[src/rtl/demux_stream_router.sv]
// Routes a valid/ready stream to one of two one-entry output slots, y0 or y1.
// Optional per-channel saturating handshake counters are enabled with `define DEMUX_STATS_EN.
module demux_stream_router #(
  parameter int WIDTH = 8,
  parameter int CNT_W = 16
) (
  input  logic             clk,
  input  logic             rst,
  input  logic [WIDTH-1:0] x,
  input  logic             x_dest,
  input  logic             x_valid,
  output logic             x_ready,
  input  logic             mode,
  output logic [WIDTH-1:0] y0,
  output logic             y0_valid,
  input  logic             y0_ready,
  output logic [WIDTH-1:0] y1,
  output logic             y1_valid,
  input  logic             y1_ready,
`ifdef DEMUX_STATS_EN
  output logic [CNT_W-1:0] cnt0,
  output logic [CNT_W-1:0] cnt1,
`endif
  output logic             sel
);

  // state | meaning
  // EMPTY | slot holds no word, yN_valid = 0
  // FULL  | slot holds a word for the sink, yN_valid = 1
  typedef enum logic {
    EMPTY = 1'b0,
    FULL  = 1'b1
  } slot_t;

  if (CNT_W < 1) begin : g_cnt_w_chk
    $error("CNT_W must be at least 1");
  end

  slot_t st0;
  slot_t st1;
  logic  mode_q;
  logic  rr_ptr;
  logic  eff_ptr;
  logic  acc;
  logic  acc0;
  logic  acc1;
  logic  drain0;
  logic  drain1;

  // On the cycle round-robin is first entered the pointer reads as 0,
  // so the first word after the switch always lands on y0.
  assign eff_ptr  = mode_q ? rr_ptr : 1'b0;
  assign sel      = mode ? eff_ptr : x_dest;

  assign y0_valid = (st0 == FULL);
  assign y1_valid = (st1 == FULL);
  assign drain0   = y0_valid & y0_ready;
  assign drain1   = y1_valid & y1_ready;

  assign x_ready  = sel ? (~y1_valid | y1_ready) : (~y0_valid | y0_ready);
  assign acc      = x_valid & x_ready;
  assign acc0     = acc & ~sel;
  assign acc1     = acc & sel;

  always_ff @(posedge clk) begin
    if (rst) begin
      mode_q <= 1'b0;
      rr_ptr <= 1'b0;
    end else begin
      mode_q <= mode;
      if (mode) begin
        rr_ptr <= eff_ptr ^ acc;
      end
    end
  end

  always_ff @(posedge clk) begin
    if (rst) begin
      st0 <= EMPTY;
      st1 <= EMPTY;
      y0  <= '0;
      y1  <= '0;
    end else begin
      case (st0)
        EMPTY: begin
          if (acc0) begin
            st0 <= FULL;
            y0  <= x;
          end
        end
        FULL: begin
          if (acc0) begin
            y0 <= x;
          end else if (drain0) begin
            st0 <= EMPTY;
          end
        end
        default: st0 <= EMPTY;
      endcase

      case (st1)
        EMPTY: begin
          if (acc1) begin
            st1 <= FULL;
            y1  <= x;
          end
        end
        FULL: begin
          if (acc1) begin
            y1 <= x;
          end else if (drain1) begin
            st1 <= EMPTY;
          end
        end
        default: st1 <= EMPTY;
      endcase
    end
  end

`ifdef DEMUX_STATS_EN
  // Counters stick at all-ones rather than wrapping.
  always_ff @(posedge clk) begin
    if (rst) begin
      cnt0 <= '0;
      cnt1 <= '0;
    end else begin
      if (drain0 && (cnt0 != {CNT_W{1'b1}})) begin
        cnt0 <= cnt0 + 1'b1;
      end
      if (drain1 && (cnt1 != {CNT_W{1'b1}})) begin
        cnt1 <= cnt1 + 1'b1;
      end
    end
  end
`endif

endmodule

[config.mk]
export PLATFORM = asap7
export DESIGN_NAME = demux_stream_router
export DESIGN_NICKNAME = d
export VERILOG_FILES = /design/src/rtl/demux_stream_router.sv
export SDC_FILE = /design/constraint.sdc
export NUM_CORES = 1
export LEC_CHECK = 0
export BUFFER_PORTS_ARGS = -buffer_cell BUFx2_ASAP7_75t_R
export CAP_MARGIN = 20
export CORE_ASPECT_RATIO = 1.75
export CORE_UTILIZATION = 35
export CORNER = BC
export DETAILED_ROUTE_END_ITERATION = 12
export GPL_ROUTABILITY_DRIVEN = 0
export PLACE_DENSITY = 0.61
export SLEW_MARGIN = 20
export SYNTH_ARGS = -nofsm -noshare
export SYNTH_HDL_FRONTEND = slang
export SYNTH_SLANG_ARGS = --single-unit
[constraint.sdc]
# times in ps, capacitances in fF
create_clock -name clk -period 150 [get_ports clk]
set_clock_uncertainty 20 [all_clocks]
set_input_delay 37.5 -clock clk [delete_from_list [all_inputs] [get_ports clk]]
set_output_delay 37.5 -clock clk [all_outputs]
set_load 3 [all_outputs]
[asap7_excerpts/config.mk]
# Excerpt of asap7/config.mk
# A value set with ?= is a default, which the design's own settings replace.
export DONT_USE_CELLS          = *x1p*_ASAP7* *xp*_ASAP7*
export DONT_USE_CELLS          += SDF* ICG*
export IO_PLACER_H             ?= M4
export IO_PLACER_V             ?= M5
export MIN_ROUTING_LAYER       ?= M2
export MIN_CLK_ROUTING_LAYER   ?= M4
export MAX_ROUTING_LAYER       ?= M7
[asap7_excerpts/tech.lef]
# Excerpt of asap7/lef/asap7_tech_1x_201209.lef
LAYER M2
  TYPE ROUTING ;
  DIRECTION HORIZONTAL ;
  WIDTH 0.018 ;
  PITCH 0.045 0.036 ;
END M2
LAYER M3
  TYPE ROUTING ;
  DIRECTION VERTICAL ;
  PITCH 0.036 ;
  WIDTH 0.018 ;
END M3
LAYER M4
  TYPE ROUTING ;
  DIRECTION HORIZONTAL ;
  PITCH 0.048 ;
  WIDTH 0.024 ;
END M4
LAYER M5
  TYPE ROUTING ;
  DIRECTION VERTICAL ;
  PITCH 0.048 ;
  WIDTH 0.024 ;
END M5
LAYER M6
  TYPE ROUTING ;
  DIRECTION HORIZONTAL ;
  PITCH 0.064 ;
  WIDTH 0.032 ;
END M6
LAYER M7
  TYPE ROUTING ;
  DIRECTION VERTICAL ;
  PITCH 0.064 ;
  WIDTH 0.032 ;
  TYPE ROUTING ;
  DIRECTION VERTICAL ;
END M7
# Excerpt of asap7/lef/asap7sc7p5t_28_R_1x_220121a.lef
SITE asap7sc7p5t
  CLASS CORE ;
  SIZE 0.054 BY 0.270 ;
END asap7sc7p5t
[asap7_excerpts/setRC.tcl]
# Excerpt of asap7/setRC.tcl
# kohm/um and fF/um, for estimates until the routed wires are extracted.
set_layer_rc -layer M2 -resistance 4.62311E-02 -capacitance 1.84542E-01
set_layer_rc -layer M3 -resistance 3.63251E-02 -capacitance 1.53955E-01
set_layer_rc -layer M4 -resistance 2.03083E-02 -capacitance 1.89434E-01
set_layer_rc -layer M5 -resistance 1.93005E-02 -capacitance 1.71593E-01
set_layer_rc -layer M6 -resistance 1.18619E-02 -capacitance 1.76146E-01
set_layer_rc -layer M7 -resistance 1.25311E-02 -capacitance 1.47030E-01
set_wire_rc -signal -resistance 3.23151E-02 -capacitance 1.73323E-01
set_wire_rc -clock -resistance 5.13971E-02 -capacitance 1.44549E-01
[asap7_excerpts/cells.lib]
/* An excerpt, not the whole library; the values are those that the flow read. Cells: for some kinds
   of gate, the type with the most instances after synthesis of run 1. Some cells of the worst setup
   path after synthesis of run 1 are included. Some of that path's arcs have their delay table, in
   full. Where several tables fit an arc's edges, the slowest sets its delay; tables that set no
   delay on this path are left out. Units and nominal conditions, the same in each file, are given
   once. Everything else is left out. */
/* asap7/lib/NLDM/asap7sc7p5t_AO_RVT_FF_nldm_211120.lib.gz */
library (asap7sc7p5t_AO_RVT_FF_nldm_211120) {
  delay_model : table_lookup;
  capacitive_load_unit (1,ff);
  leakage_power_unit : "1pW";
  time_unit : "1ps";
  voltage_unit : "1V";
  nom_temperature : 0;
  nom_voltage : 0.77;
  operating_conditions (PVT_0P77V_0C) {
    process : 1;
    temperature : 0;
    voltage : 0.77;
  }
  lu_table_template (delay_template_7x7_x1) {
    variable_1 : input_net_transition;
    variable_2 : total_output_net_capacitance;
  }
  cell (AOI21x1_ASAP7_75t_R) {
    area : 0.11664;
    pin (Y) {
      direction : output;
      function : "(!A1 * !B) + (!A2 * !B)";
      max_capacitance : 23.04;
      timing () {
        related_pin : "B";
        timing_sense : negative_unate;
        timing_type : combinational;
        when : "(A1 * !A2)";
        cell_rise (delay_template_7x7_x1) {
          index_1 ("5, 10, 20, 40, 80, 160, 320");
          index_2 ("0.36, 0.72, 1.44, 2.88, 5.76, 11.52, 23.04");
          values ( \
            "6.58224, 7.57425, 9.47029, 13.229, 20.5693, 35.1955, 64.3612", \
            "8.05003, 9.04459, 10.9626, 14.6989, 22.0752, 36.696, 65.8836", \
            "10.1169, 11.4443, 13.8547, 17.8818, 25.2913, 39.8242, 68.9943", \
            "12.9424, 14.6526, 17.8209, 23.0963, 31.6689, 46.3363, 75.462", \
            "16.785, 19.029, 23.0274, 29.9133, 41.2563, 59.0409, 88.1461", \
            "22.3696, 25.2988, 30.3598, 39.3327, 54.1722, 77.5126, 113.554", \
            "30.5717, 34.2711, 40.972, 52.4448, 71.599, 102.22, 149.492" \
          );
        }
      }
    }
    pin (A1) {
      direction : input;
      capacitance : 1.23979;
    }
    pin (A2) {
      direction : input;
      capacitance : 1.08977;
    }
    pin (B) {
      direction : input;
      capacitance : 1.24162;
    }
  }
  cell (AOI221x1_ASAP7_75t_R) {
    area : 0.20412;
    leakage_power () {
      value : 61.2019;
    }
    pin (Y) {
      direction : output;
      function : "(!A1 * !B1 * !C) + (!A1 * !B2 * !C) + (!A2 * !B1 * !C) + (!A2 * !B2 * !C)";
      max_capacitance : 46.08;
    }
    pin (A1) {
      direction : input;
      capacitance : 0.975663;
    }
    pin (A2) {
      direction : input;
      capacitance : 0.929709;
    }
    pin (B1) {
      direction : input;
      capacitance : 0.978058;
    }
    pin (B2) {
      direction : input;
      capacitance : 0.937198;
    }
    pin (C) {
      direction : input;
      capacitance : 0.953341;
    }
  }
}
/* asap7/lib/NLDM/asap7sc7p5t_INVBUF_RVT_FF_nldm_220122.lib.gz */
library (asap7sc7p5t_INVBUF_RVT_FF_nldm_211120) {
  cell (INVx1_ASAP7_75t_R) {
    area : 0.04374;
    leakage_power () {
      value : 32.6162;
    }
    pin (Y) {
      direction : output;
      function : "!A";
      max_capacitance : 46.08;
    }
    pin (A) {
      direction : input;
      capacitance : 0.683716;
    }
  }
}
/* asap7/lib/NLDM/asap7sc7p5t_SIMPLE_RVT_FF_nldm_211120.lib.gz */
library (asap7sc7p5t_SIMPLE_RVT_FF_nldm_250407) {
  lu_table_template (delay_template_7x7) {
    variable_1 : input_net_transition;
    variable_2 : total_output_net_capacitance;
  }
  cell (AND3x1_ASAP7_75t_R) {
    area : 0.08748;
    pin (Y) {
      direction : output;
      function : "(A * B * C)";
      max_capacitance : 46.08;
      timing () {
        related_pin : "C";
        timing_sense : positive_unate;
        timing_type : combinational;
        cell_fall (delay_template_7x7) {
          index_1 ("5, 10, 20, 40, 80, 160, 320");
          index_2 ("0.72, 1.44, 2.88, 5.76, 11.52, 23.04, 46.08");
          values ( \
            "11.4215, 13.3751, 16.9057, 23.6723, 37.0274, 63.6743, 116.904", \
            "13.1027, 15.0537, 18.5917, 25.3606, 38.7264, 65.3638, 118.613", \
            "15.9746, 17.9579, 21.5274, 28.2997, 41.6746, 68.3109, 121.508", \
            "20.0091, 22.0642, 25.6933, 32.5355, 45.9396, 72.5796, 125.792", \
            "25.5281, 27.711, 31.4229, 38.2771, 51.6962, 78.3985, 131.616", \
            "33.1798, 35.5966, 39.5165, 46.4319, 59.8208, 86.5019, 139.816", \
            "44.1841, 46.9954, 51.2825, 58.402, 71.8316, 98.5371, 151.861" \
          );
        }
      }
    }
    pin (A) {
      direction : input;
      capacitance : 0.653322;
    }
    pin (B) {
      direction : input;
      capacitance : 0.612447;
    }
    pin (C) {
      direction : input;
      capacitance : 0.645417;
    }
  }
  cell (NAND2x1_ASAP7_75t_R) {
    area : 0.08748;
    cell_leakage_power : 73.0228;
    leakage_power () {
      value : 73.0228;
    }
    pin (Y) {
      direction : output;
      function : "(!A) + (!B)";
      max_capacitance : 46.08;
    }
    pin (A) {
      direction : input;
      capacitance : 1.07898;
    }
    pin (B) {
      direction : input;
      capacitance : 1.08055;
    }
  }
  cell (NOR2x1_ASAP7_75t_R) {
    area : 0.08748;
    cell_leakage_power : 45.8729;
    leakage_power () {
      value : 45.8729;
    }
    pin (Y) {
      direction : output;
      function : "(!A * !B)";
      max_capacitance : 46.08;
      timing () {
        related_pin : "A";
        timing_sense : negative_unate;
        timing_type : combinational;
        cell_fall (delay_template_7x7) {
          index_1 ("5, 10, 20, 40, 80, 160, 320");
          index_2 ("0.72, 1.44, 2.88, 5.76, 11.52, 23.04, 46.08");
          values ( \
            "6.96654, 8.75091, 12.1944, 18.948, 32.341, 59.0431, 112.399", \
            "8.47459, 10.2766, 13.7406, 20.5226, 33.9263, 60.629, 113.963", \
            "10.7685, 13.0528, 16.8839, 23.7075, 37.1277, 63.8568, 117.242", \
            "13.8616, 16.8677, 21.8466, 29.9675, 43.6113, 70.3589, 123.718", \
            "18.0619, 21.9238, 28.4973, 39.1519, 55.9191, 83.3349, 136.721", \
            "23.8376, 28.8276, 37.3514, 51.4132, 73.4674, 107.691, 162.808", \
            "31.9482, 38.4618, 49.5851, 67.7862, 96.8577, 141.957, 211.3" \
          );
        }
      }
    }
    pin (A) {
      direction : input;
      capacitance : 1.08944;
    }
    pin (B) {
      direction : input;
      capacitance : 1.10419;
    }
  }
}
/* asap7/lib/NLDM/asap7sc7p5t_SEQ_RVT_FF_nldm_220123.lib */
library (asap7sc7p5t_SEQ_RVT_FF_nldm_220123) {
  cell (DFFHQNx1_ASAP7_75t_R) {
    area : 0.2916;
    leakage_power () {
      value : 150.698;
    }
    pin (QN) {
      direction : output;
      function : "IQN";
      max_capacitance : 46.08;
    }
    pin (CLK) {
      direction : input;
      capacitance : 0.52201;
    }
    pin (D) {
      direction : input;
      capacitance : 0.62135;
    }
    ff (IQN,IQNN) {
      clocked_on : "CLK";
      next_state : "!D";
    }
  }
}
After elaboration in Yosys (flattened, before gate mapping)
Index checks and enable logic that the tools add are counted.

operators by class
  multiply operators = 0
  equality and inequality tests = 0
  reductions and logical operators = 0
  $add $sub $neg = 0
  shift-type cells = 0
  order comparisons = 0
  bitwise operators = 11
  mux-type cells = 13
  div/mod/pow operators = 0

operator list
  kind                             number
  two-way mux 8 bit                2
  two-way mux 1 bit                9
  bitwise AND 1 bit                5
  case mux 1 bit (2 select lines)  2
  inverter 1 bit                   3
  bitwise OR 1 bit                 2
  XOR 1 bit                        1

storage, ports and cells
  latch bits = 0
  bits in registers = 20
  bits in read-only memories = 0
  RAM bits = 0
  memories kept = 0

Logic depth before layout (Yosys ltp)
Gate-level depths: netlist of run 1.

  depth in word-level cells = 7
  gate-level depth with buffers = 5
  gate-level depth less buffers = 4

Least setup slack after synthesis of run 1
OpenSTA, ideal clock, no wires.

  kind = register to output
  from = register st0, in the netlist y0_valid
  to = output x_ready
  slack = -19.8 ps
  stages on the path, launching flop included = 5
  arrival = 112.3 ps
  path through = DFFHQNx1 > NOR2x1 > BUFx2 > AND3x1 > AOI21x1

between the ends
  longest elaborated chain between the ends = 3

RTL lines
  what                    RTL line  RTL
  start, declared         39        slot_t st0;
  start signal, assigned  79        st0 <= EMPTY;
  start signal, assigned  87        st0 <= FULL;
  start signal, assigned  95        st0 <= EMPTY;
  inverter 1 bit          60        assign x_ready = sel ? (~y1_valid | y1_ready) : (~y0_valid | y0_ready);
  bitwise OR 1 bit        60
  two-way mux 1 bit       60
  end, declared           12        output logic x_ready,

No other way between the ends.

Worst setup path in the final report of run 1
  from = register rr_ptr
  to = output x_ready

between the ends
  longest elaborated chain between the ends = 3

RTL lines
  what                    RTL line  RTL
  start, declared         42        logic rr_ptr;
  start signal, assigned  72        rr_ptr <= eff_ptr ^ acc;
  two-way mux 1 bit       52        assign eff_ptr = mode_q ? rr_ptr : 1'b0;
  two-way mux 1 bit       53        assign sel = mode ? eff_ptr : x_dest;
  two-way mux 1 bit       60

No other way between the ends.

Cells and area after synthesis of run 1, for the excerpt's cell types
cells by type
  library cell      number  area of all instances (um2)
  INVx1             21      0.919
  DFFHQNx1          20      5.832
  NOR2x1            20      1.750
  AOI221x1          16      3.266
  NAND2x1           5       0.437
  AND3x1            2       0.175
  AOI21x1           1       0.117
  other types (11)  23      2.347
  all cells         108     14.842

Slew, load and delay along the worst setup path after synthesis of run 1
OpenSTA, ideal clock, no wires.

launch
  kind = register to output
  launch clock arrival = 0.0 ps

arc by arc
  library cell  arc      edges       input slew (ps)  fanout  load (fF)  arc delay (ps)  output arrival (ps)
  DFFHQNx1      CLK->QN  rise->rise  0.0              2       1.74       36.7            36.7
  NOR2x1        A->Y     rise->fall  19.1             3       1.84       13.9            50.5
  BUFx2         A->Y     fall->fall  15.9             10      10.07      28.1            78.6
  AND3x1        C->Y     fall->fall  27.7             1       1.24       19.0            97.6
  AOI21x1       B->Y     fall->rise  9.0              1       3.00       14.7            112.3

end of the path
  arrival = 112.3 ps
  required time = 92.5 ps
  slack = -19.8 ps

==> results.yml, run 1 <==
detailed_routing:
  post_drt_wl_per_cell_um: 1.40
  ant_nets: 0
  num_vias: 1170
  drtIter0Drc: 21
  wirelength_um: 328
  via_per_inst: 4.98
  drc: 0
  drt-pass1-iter-count: 2
sta:
  worst-slew-pin-transition_ps: 44.7
  setup_viol: 38
  fmax_mhz: 4660
  finalSetupTns_ps: -588
  fin_ws_ps: -64.5
  slew_headroom_pct: 86.0
  fin_crit_sh_pct: 143
  rsz0062_at_grt: "yes"
  hold_viol: 0
  drv_slew: 0
  final.min_clock_period_ps: 214
global_routing:
  track_usage_pct: 5.77
  overflow: 0
  grt_start_max_net_pins: 17
  grt_pass1_vias: 1237
  grt_pass1_wl_um: 530
yosys:
  netlist_instances: 108
  ys_warn_count: 1
  synth-seq-cells: 20
  synthTopCellsByArea: "DFFHQNx1 39%, AOI221x1 22%, NOR2x1 12%"
  synth_fp_nets: 123
  synth_top_area_cell: "DFFHQNx1"
  yosys.area.top_type_share_pct: 39.3
  synth_area_per_cell_um2: 0.137
  synth_cell_types: 18
  yosysSeqAreaShare_pct: 39.3
  synth.cell_area_um2: 14.8
placement:
  pre_cts_slack_ps: -30.6
  dp.cells: 206
  dp_hpwl_um: 242
  port_buffers: 34
power_and_ir_drop:
  vdd_drop_max_mv: 6.98
  leakage_uw: 0.0135
  finalPower_uw: 471
  power_density_nw_per_um2: 21000
floorplan:
  die_h_um: 10.6
  die_area_um2: 73.5
  fp.coreArea_um2: 40.7
  io_pins: 35
  start_util_pct: 36.5
  rows: 31
  die_x_um: 6.92
cts:
  htreeDepth: 1
  cts_made_buffers: 3
  cts_buffer_depth: 2
  cts_tree: "done"
  ctsRootBufferMaster: "BUFx2"
  clock-sinks: 20
  clock_latency_ps: 35
  clk_pin_slew_ps: 26
worst_setup_path:
  arrival_ps: 157
  worstPathRequired_ps: 93
  startpoint: "rr_ptr"
  critPathSlowestCell: "DFFHQNx1"
  crit_path_end: "x_ready"
  r2r_cells: 6
  r2r-start: "rr_ptr"
  rrSetupSlack_ps: -23
  cp_num_buf_inv: 1
  critPathTopFamily: "simple AND/OR/NAND/NOR gates"
  crit_path_start_kind: "flop"
  crit_fanout: 3
  r2r_end: "y1[3]"
  endpoint_kind: "output port"
  cp.depth: 5
  crit_type: "flop to output port"
  crit_path_max_incr_delay_ps: 44
  path_cells: "NOR2x1, NAND2x1, AND3x1, AOI21x1, BUFx3"
final_layout:
  drive_gt1_share_pct: 46.8
  stdcell_count: 235
  diodes: 0
  area_growth_pct: 51.0
  final_core_util_pct: 55.1
  final_nets: 189
worst_hold_path:
  min_from: "x[2]"
  hold_class: "primary input to flop"
run_status:
  status: "finished, violations left"
  failed_checks: "setup timing"
flow_run:
  drv_cap: 0
==> cell usage in the layout, fill, tap and decap left out, types with 2 or more instances in the layout <==
cell / Yosys / routed
INVx1: 21 / 21
NAND2x1: 5 / 5
NOR2x1: 20 / 20
OA21x2: 3 / 4
AOI221x1: 16 / 16
AO21x1: 4 / 4
DFFHQNx1: 20 / 20
BUFx3: 2 / 46
AND2x2: 2 / 2
BUFx2: 4 / 19
BUFx6f: 2 / 6
OR4x1: 2 / 2
==> final cells by class <==
class	instances	area (µm²)
inverters	22	1.01
fillers	254	18.3
clock buffers	4	0.335
repair buffers	68	6.07
flip-flops and latches	20	5.83
multi-input cells	59	7.36
well taps	62	1.81
==> sequential cells by signal (all words and copies together), names as in the netlist <==
| register | count |
|---|---|
| y1_valid | 1 |
| y0 | 8 |
| rr_ptr | 1 |
| mode_q | 1 |
| y0_valid | 1 |
| y1 | 8 |
==> synth_stat cells <==
library cell,n
OR4x1,2
AOI211x1,1
AO221x1,1
AOI21x1,1
NAND2x1,5
NOR2x1,20
DFFHQNx1,20
INVx4,1
AND2x4,1
BUFx6f,2
INVx1,21
BUFx2,4
OA21x2,3
AND3x1,2
BUFx3,2
AOI221x1,16
AO21x1,4
AND2x2,2
==> worst min path at each step <==
stage	to	cells past startpoint	slack [ps]
detailed placement	y0[0]	1	22
floorplan	mode_q	1	20
global route	y1[5]	3	1
CTS	y0[2]	3	0.9
global placement	y0[7]	1	22
finish	y0[2]	3	2
==> tightest hold or removal path: stages <==
cell	delay, ps
BUFx2	13
NOR2x1	8
AOI221x1	10
==> cells by family (layout without fill, tap and decap cells) <==
kind of cell / Yosys count / in the layout / synth area share (%)
and+or+nand+nor: 32 / 32 / 19.4
buffers and inverters: 30 / 94 / 11.9
DFF: 20 / 20 / 39.3
AOI/OAI and AO/OA: 26 / 27 / 29.4
==> report_power, final <==
group	leakage [µW]	switching, µW	internal [µW]	total (µW)
clock network	0.000217	64.7	43.3	108
registers	0.00324	8.32	217	226
logic	0.0101	66.5	70.8	137
==> repair_timing <==
item,in CTS,in global routing
gates cloned,1,0
pin swaps,13,11
hold endpoints to repair,0,1
setup endpoints to repair,39,39
setup buffers,20,4
resized for setup,20,1
hold buffers,0,1
==> per-layer routing <==
metal / track usage (%) / routed length, µm / share of wire, %
M7: 0 / 0 / 0
M6: 0 / 0 / 0
M5: 2.73 / 14 / 4.3
M4: 2.00 / 22 / 6.7
M3: 12.4 / 171 / 52
M2: 10.8 / 120 / 37
==> per-stage QoR <==
stage	area (µm²)	hold slack [ps]
2_1_floorplan	15.0	20.5
3_3_place_gp	19.5	22.1
3_5_place_dp	19.5	21.9
4_1_cts	22.1	0.887
5_1_grt	22.4	0.958
6_report	22.4	1.82
Note: power is estimated with default switching activity, not from simulation.
==> inputs of run 2 (changes only) <==
- BUFFER_PORTS_ARGS: -buffer_cell BUFx2_ASAP7_75t_R -> not set
- DONT_BUFFER_PORTS: not set -> 1
- HOLD_SLACK_MARGIN: not set -> 2.0
- PLACE_DENSITY: 0.61 -> 0.53
==> results.yml, run 2 (synthesized netlist as in run 1, its figures left out) <==
global_routing:
  overflow: 0
  track_usage_pct: 5.69
  grt_start_max_net_pins: 19
  grt_pass1_wl_um: 522
  grt_pass1_vias: 1089
final_layout:
  area_growth_pct: 38.3
  drive_gt1_share_pct: 49.7
  stdcell_count: 211
  final_common_cell: "BUFx3"
  final_nets: 166
  final_core_util_pct: 50.5
  reg.largest.list: "y0 x8, y1 x8"
  stdcell_area_um2: 20.5
  layout_common_cells: "30 x BUFx3, 20 x NOR2x1, 20 x DFFHQNx1, 16 x INVx2, 16 x AOI221x1"
  diodes: 0
  nFillCells: 232
  multiInputGateArea_um2: 7.46
  seq_area_um2: 5.83
flow_run:
  drv_cap: 0
power_and_ir_drop:
  vdd_drop_max_mv: 6.42
  finalPower_uw: 433
  leakage_uw: 0.0120
  power_density_nw_per_um2: 21100
cts:
  cts_buffer_depth: 2
  clock-sinks: 20
  cts_made_buffers: 3
  clock_latency_ps: 34
  cts_tree: "done"
  ctsRootBufferMaster: "BUFx2"
  clk_pin_slew_ps: 25
  htreeDepth: 1
sta:
  slew_headroom_pct: 78.4
  fin_ws_ps: -56.9
  worst-slew-pin-transition_ps: 69.3
  rsz0062_at_grt: "yes"
  fin_crit_sh_pct: 138
  whs_ps: 2.19
  fmax_mhz: 4830
  final.min_clock_period_ps: 207
  setup_viol: 21
  drv_slew: 0
  hold_viol: 0
floorplan:
  io_pins: 35
  die_area_um2: 73.5
  rows: 31
  start_util_pct: 36.5
  die_x_um: 6.92
  die_h_um: 10.6
  fp.coreArea_um2: 40.7
detailed_routing:
  wl_m3_um: 182
  via_per_inst: 5.39
  drtIter0Drc: 21
  drc: 0
  wirelength_um: 347
  ant_nets: 0
  m2_length_um: 123
  wl_m4_um: 23
  drt-pass1-iter-count: 2
  num_vias: 1138
  post_drt_wl_per_cell_um: 1.64
worst_setup_path:
  crit_fanout: 4
  endpoint_kind: "output port"
  rrSetupSlack_ps: -21
  worstPathRequired_ps: 93
  arrival_ps: 149
  crit_path_start_kind: "flop"
  crit_type: "flop to output port"
placement:
  dp_hpwl_um: 247
  dp.cells: 170
  port_buffers: 0
  place_area_um2: 16.8
run_status:
  failed_checks: "setup timing"
  status: "finished, violations left"
worst_hold_path:
  hold_class: "primary input to flop"
run 2: changes by cell type in the layout (fill, tap and decap cells not counted):
cell,previous run,this run
AND3x4,0,1
AND3x2,1,0
BUFx4f,1,0
BUFx6f,6,3
INVx3,0,1
INVx1,21,4
BUFx3,46,30
BUFx2,19,15
INVx2,0,16
run 2: final cells by class:
class / count / area share (%)
clock buffers: 3 / 1.07
inverters: 22 / 6.18
multi-input cells: 59 / 36.4
flip-flops and latches: 20 / 28.4
well taps: 62 / 8.81
repair buffers: 45 / 19.2
run 2: report_power, final:
part           leakage (µW)  internal, µW  switching (µW)  total [µW]
combinational       0.00864          54.6            61.2         116
clock              0.000130          27.5            61.0        88.5
sequential          0.00324           217            11.0         228
total                0.0120           300             133         433
run 2: critical path, stage by stage (launching register included):
cell and delay, ps:
DFFHQNx1 47, NOR2x1 16, NAND2x1 18, AND3x1 22
AOI21x1 12
run 2: metal layers:
| layer | vias up | share of wire, % | global-route usage [%] |
|---|---|---|---|
| M5 | 0 | 5.2 | 2.51 |
| M6 | 0 | 0 | 0 |
| M2 | 609 | 35 | 10.6 |
| M1 | 445 | - | - |
| M7 | - | 0 | 0 |
| M3 | 65 | 52 | 12.3 |
| M4 | 19 | 6.6 | 2.11 |
run 2: path summary, 6_finish.rpt:
| path | from | endpoint | cells past startpoint |
|---|---|---|---|
| setup reg to reg | rr_ptr | y0[7] | 6 |
| setup / recovery | rr_ptr | x_ready | 4 |
| hold / removal | x[0] | y1[0] | 3 |
| hold reg to reg | y0[0] | y0[0] | 2 |
run 2: stage by stage:
stage	TNS, ps	setup slack [ps]
2_1_floorplan	-143	-13.1
3_3_place_gp	-238	-15.9
3_5_place_dp	-278	-18.8
4_1_cts	-377	-57.5
5_1_grt	-509	-61.6
6_report	-420	-56.9
run 2: timing repair:
| action | CTS | global route |
|---|---|---|
| gates cloned | 1 | 0 |
| hold endpoints to repair | 20 | 0 |
| resized for setup | 4 | 16 |
| setup endpoints to repair | 38 | 39 |
| setup buffers | 17 | 8 |
| pin swaps | 16 | 6 |
| hold buffers | 12 | 0 |
